`src/rtl/rb_bank_arbiter.sv`:
```
// rb_bank_arbiter: round-robin, burst-bounded, lockable arbiter sharing one single-port register bank between two requesters
module rb_bank_arbiter #(
  parameter int MAX_BURST = 18,
  parameter int AW = 5,
  parameter int DW = 8
) (
  input  logic          clk,
  input  logic          rst,
  input  logic          req0,
  input  logic          req1,
  input  logic          lock0,
  input  logic          lock1,
  input  logic          rw0,
  input  logic          rw1,
  input  logic [AW-1:0] addr0,
  input  logic [AW-1:0] addr1,
  input  logic [DW-1:0] wdata0,
  input  logic [DW-1:0] wdata1,
  output logic          gnt0,
  output logic          gnt1,
  output logic [DW-1:0] rdata0,
  output logic [DW-1:0] rdata1,
  output logic          rvalid0,
  output logic          rvalid1,
  output logic          RB_RW,
  output logic [AW-1:0] RB_A,
  output logic [DW-1:0] RB_D,
  input  logic [DW-1:0] RB_Q
);
  localparam int CW = $clog2(MAX_BURST + 1);
  localparam logic [CW-1:0] MAXC = CW'(MAX_BURST);
  typedef enum logic [1:0] {IDLE, OWN0, OWN1} state_t;
  state_t state_q, state_d;
  logic last_q, last_d, gnt0_q, gnt0_d, gnt1_q, gnt1_d;
  logic [CW-1:0] cnt_q, cnt_d, cnt_inc;
  logic rb_rw_q, rb_rw_d, v1_q, v1_d, v2_q, v2_d, id1_q, id1_d, id2_q, id2_d;
  logic rvalid0_q, rvalid0_d, rvalid1_q, rvalid1_d;
  logic [AW-1:0] rb_a_q, rb_a_d;
  logic [DW-1:0] rb_d_q, rb_d_d, rdata0_q, rdata0_d, rdata1_q, rdata1_d;
  logic own1, req_s, lock_s, rw_s, oreq, xfer, pick1;
  logic [AW-1:0] addr_s;
  logic [DW-1:0] wdata_s;
  always_comb begin
    own1 = state_q == OWN1;
    req_s = own1 ? req1 : req0;
    lock_s = own1 ? lock1 : lock0;
    rw_s = own1 ? rw1 : rw0;
    addr_s = own1 ? addr1 : addr0;
    wdata_s = own1 ? wdata1 : wdata0;
    oreq = own1 ? req0 : req1;
    xfer = (state_q != IDLE) && req_s;
    pick1 = req1 && (!req0 || !last_q);
    cnt_inc = xfer && cnt_q != MAXC ? cnt_q + 1'b1 : cnt_q;
    state_d = state_q;
    last_d = last_q;
    cnt_d = cnt_inc;
    if (state_q == IDLE) begin
      if (req0 || req1) begin
        state_d = pick1 ? OWN1 : OWN0;
        last_d = pick1;
        cnt_d = '0;
      end
    end else if (!lock_s && (!req_s || (xfer && cnt_inc == MAXC && oreq))) begin
      state_d = IDLE;
    end
    gnt0_d = state_d == OWN0;
    gnt1_d = state_d == OWN1;
    rb_rw_d = xfer ? rw_s : 1'b1;
    rb_a_d = xfer ? addr_s : rb_a_q;
    rb_d_d = xfer ? wdata_s : rb_d_q;
    v1_d = xfer && rw_s;
    id1_d = own1;
    v2_d = v1_q;
    id2_d = id1_q;
    rvalid0_d = v2_q && !id2_q;
    rvalid1_d = v2_q && id2_q;
    rdata0_d = rvalid0_d ? RB_Q : rdata0_q;
    rdata1_d = rvalid1_d ? RB_Q : rdata1_q;
  end
  always_ff @(posedge clk or posedge rst) begin
    if (rst) begin
      state_q <= IDLE;
      last_q <= 1'b1;
      cnt_q <= '0;
      gnt0_q <= 1'b0;
      gnt1_q <= 1'b0;
      rb_rw_q <= 1'b1;
      rb_a_q <= '0;
      rb_d_q <= '0;
      v1_q <= 1'b0;
      v2_q <= 1'b0;
      id1_q <= 1'b0;
      id2_q <= 1'b0;
      rvalid0_q <= 1'b0;
      rvalid1_q <= 1'b0;
      rdata0_q <= '0;
      rdata1_q <= '0;
    end else begin
      state_q <= state_d;
      last_q <= last_d;
      cnt_q <= cnt_d;
      gnt0_q <= gnt0_d;
      gnt1_q <= gnt1_d;
      rb_rw_q <= rb_rw_d;
      rb_a_q <= rb_a_d;
      rb_d_q <= rb_d_d;
      v1_q <= v1_d;
      v2_q <= v2_d;
      id1_q <= id1_d;
      id2_q <= id2_d;
      rvalid0_q <= rvalid0_d;
      rvalid1_q <= rvalid1_d;
      rdata0_q <= rdata0_d;
      rdata1_q <= rdata1_d;
    end
  end
  assign gnt0 = gnt0_q;
  assign gnt1 = gnt1_q;
  assign RB_RW = rb_rw_q;
  assign RB_A = rb_a_q;
  assign RB_D = rb_d_q;
  assign rvalid0 = rvalid0_q;
  assign rvalid1 = rvalid1_q;
  assign rdata0 = rdata0_q;
  assign rdata1 = rdata1_q;
endmodule

```
`config.mk`:
```
export PLATFORM = asap7
export DESIGN_NAME = rb_bank_arbiter
export DESIGN_NICKNAME = d
export VERILOG_FILES = /design/src/rtl/rb_bank_arbiter.sv
export SDC_FILE = /design/constraint.sdc
export NUM_CORES = 1
export LEC_CHECK = 0
export BUFFER_PORTS_ARGS = -buffer_cell BUFx2_ASAP7_75t_R
export CAP_MARGIN = 20
export CORE_MARGIN = 1
export CORE_UTILIZATION = 48
export CORNER = BC
export CTS_CLUSTER_SIZE = 25
export DETAILED_ROUTE_END_ITERATION = 12
export HOLD_SLACK_MARGIN = 2.0
export PLACE_DENSITY = 0.78
export SYNTH_ARGS = -nofsm -noshare
export SYNTH_HDL_FRONTEND = slang
export SYNTH_SLANG_ARGS = --single-unit
```
`constraint.sdc`:
```
# times in ps, capacitances in fF
create_clock -name clk -period 190 [get_ports clk]
set_input_delay 38 -clock clk [delete_from_list [all_inputs] [get_ports clk]]
set_output_delay 38 -clock clk [all_outputs]
set_load 1 [all_outputs]
```
==> flow_metrics.tcl <==
set metrics [dict create \
    status "complete, but fails checks" \
    violations "negative setup slack" \
    grt_usage 0.0805 \
    clockBufferDepth 2 \
    worst-path-max-fanout 3 \
    finalSetupViolCount 2 \
    end_kind "register" \
    relSlewSlack 0.782 \
    multiInputGateArea_um2 13.5 \
    drt_wl_total_um 694 \
    diodes 0 \
    ctsHtreeMaxLevel 2 \
    die_area_um2 109 \
    grt-ovfl-total 0 \
    die_y_um 10.4 \
    drc 0 \
    cp.arrival_ps 238 \
    critical_path_class "register to register" \
    internal_power_w 0.00126 \
    place_congestion 0.534 \
    dr.pass1.iters 3 \
    cts.clk_slew.worst_paths_ps 33 \
    ys_ff_latch 46 \
    rr_worst_depth 7 \
    regArea_um2 17.4 \
    maxCapViolCount 0 \
    ios 76 \
    area_growth_pct 31.9 \
    r2r-start "state_q[0]" \
    synthFlopType "DFFASRHQNx1" \
    antenna_left 0 \
    worst-slew-pin-transition_ps 69.7 \
    drt_iter0_drc 66 \
    fillers 394 \
    synthTopCellsByCount "47 x INVx1, 46 x DFFASRHQNx1, 44 x AO21x1" \
    timing.rr.end "gnt0" \
    syn_avg_cell_area_um2 0.137 \
    cp.required_ps 233 \
    vias_per_cell 6.00 \
    r2r_slack_ps -5 \
    clkPwrFrac 0.105 \
    start_util 0.505 \
    vdd_ir_drop_max_uv 8430 \
    numCtsBuffers 5 \
    grt_pass1_wl_um 1150 \
    netlist_area_um2 34.3 \
    fin_crit_sh 1.03 \
    swShare 0.360 \
    ys_seq_area_frac 0.509 \
    grt_pass1_vias 2541 \
    cts_tree "built" \
    final_nets 429 \
    clock_skew_ps 4.57 \
    die_w_um 10.4 \
    pwr_density_cell_nw_per_um2 43500 \
    wl_m2_um 254 \
    final_cells 448 \
    clock_tree.root_cell "BUFx2" \
    postSynthCellCount 251 \
    synth_most_common_cell "INVx1" \
    wl_m3_um 316 \
    min_path_type "input pin to asynchronous set/reset pin" \
    rows 30 \
    seq_power_share 0.343 \
    drive_gt1_frac 0.374 \
    place_inst 439 \
    fin_setup_tns_ps -5.76 \
    numPortBuffers 75 \
    wl_m4_um 103 \
    rsz0062_at_grt "true" \
    fmaxAchievable_mhz 5130 \
    yosysTopAreaCell "DFFASRHQNx1" \
    combPwrFrac 0.552 \
    synthTopCellsByArea "DFFASRHQNx1 51%, AO21x1 11%, AND3x1 7.4%" \
    synth.yosys.warnings 1 \
    ys_types 31 \
    final.min_clock_period_ps 195 \
    grt_max_degree 21 \
    coreArea_um2 67.8 \
    setup_slack_ps -4.77 \
    crit_chain "BUFx3 > NOR2x1 > AO32x1 > XNOR2x2 > NAND2x1 > OR4x1 > OA211x2" \
    critPathMaxStageDelay_ps 58 \
    vias 2688 \
    clock_sinks 46 \
    switchingPower_w 0.000709 \
    synthArstFlopShare 1.00 \
    insertion_delay_ps 42 \
    leakagePower_nw 21.2 \
    wl_per_cell_um 1.55 \
    synth.top_cell.area_share 0.509 \
    crit_slowest_cell "DFFASRHQNx1" \
    slew_violations 0 \
    dp_hpwl_um 558 \
    final_hold_viol_count 0 \
    critPathLaunchType "register" \
]
[area by class of cell]
cell class / count / area share
flip-flops and latches: 46 / 0.386
multi-input cells: 141 / 0.298
repair buffers: 98 / 0.167
inverters: 49 / 0.0487
tie cells: 46 / 0.0445
well taps: 60 / 0.0387
clock buffers: 6 / 0.0132
clock inverters: 2 / 0.00419
[per-stage QoR]
stage	utilization	total power (W)	hold WS [ps]	setup WS, ps	cell area, um^2
global route	0.666	0.00204	3.45	-8.70	45.2
CTS	0.666	0.00197	4.00	-3.57	45.2
global placement	0.654	0.00175	30.9	4.55	44.3
floorplan	-	0.00148	30.8	-1.75	36.2
finish	0.666	0.00197	4.40	-4.77	45.2
detailed placement	0.654	0.00177	31.5	1.75	44.3
[cell usage in the layout, fill, tap and decap left out, types with 2 or more instances in the layout]
cell,n
NAND2x1,8
OA21x2,21
DFFASRHQNx1,46
TIEHIx1,46
INVx1,47
AO21x1,44
OR3x1,9
NOR2x1,2
INVx4,2
XNOR2x2,2
OR4x1,2
BUFx3,22
AO32x1,2
AND2x2,6
OA211x2,2
AND2x4,2
AND3x1,29
BUFx2,80
OR2x2,2
[routing by layer]
layer  up-vias  part of all wire  GRT usage
M1        1044                 -          -
M2        1394              0.37      0.185
M4          27              0.15     0.0422
M3         223              0.46      0.147
M5           0             0.027     0.0248
M6           0                 0          0
M7           -                 0          0
[logic make-up (layout without fill, tap and decap cells)]
family | after synthesis | in the layout | share of synthesized area
buffers and inverters | 63 | 155 | 0.0970
AOI/OAI and AO/OA | 73 | 73 | 0.203
xor gates and xnor gates | 4 | 4 | 0.0191
and+or+nand+nor | 64 | 64 | 0.170
other | 1 | 46 | 0.00128
DFF | 46 | 46 | 0.509
[state kept, by name (all words and copies together) (netlist names)]
signal	count
RB_A	5
RB_D	8
RB_RW	1
v2_q	1
rdata1	8
last_q	1
gnt1	1
id1_q	1
rvalid0	1
state_q	2
cnt_q	5
v1_q	1
id2_q	1
rvalid1	1
rdata0	8
gnt0	1
[power by group through the flow]
stage | combinational (W) | sequential (W) | clock [W]
2_1_floorplan | 0.000821 | 0.000664 | 0
3_3_place_gp | 0.00106 | 0.000687 | 0
3_5_place_dp | 0.00108 | 0.000690 | 0
4_1_cts | 0.00109 | 0.000674 | 0.000211
5_1_grt | 0.00114 | 0.000683 | 0.000220
6_report | 0.00109 | 0.000674 | 0.000207
[timing repair]
action / in CTS / in global routing
setup buffers: 1 / 1
cloned: 0 / 0
hold buffers: 0 / 0
hold endpoints to repair: 0 / 0
pin swaps: 0 / 6
resized for setup: 0 / 0
setup endpoints to repair: 2 / 5
[worst max-delay path, delay by kind of cell, from the launching register on]
kind | cells | cell delay [ps]
buffers and inverters | 1 | 20
DFF | 1 | 58
xor gates and xnor gates | 1 | 24
and+or+nand+nor | 3 | 42
AOI/OAI and AO/OA | 2 | 51
[worst max-delay path by stage]
stage / startpoint / end / slack [ps] / cells past startpoint
global route: state_q[0] / gnt0 / -9 / 7
detailed placement: state_q[0] / cnt_q[3] / 2 / 7
CTS: state_q[0] / gnt0 / -4 / 7
floorplan: state_q[0] / cnt_q[3] / -2 / 7
global placement: state_q[0] / cnt_q[3] / 5 / 7
finish: state_q[0] / gnt0 / -5 / 7
Note: power is estimated with default switching activity, not from simulation.
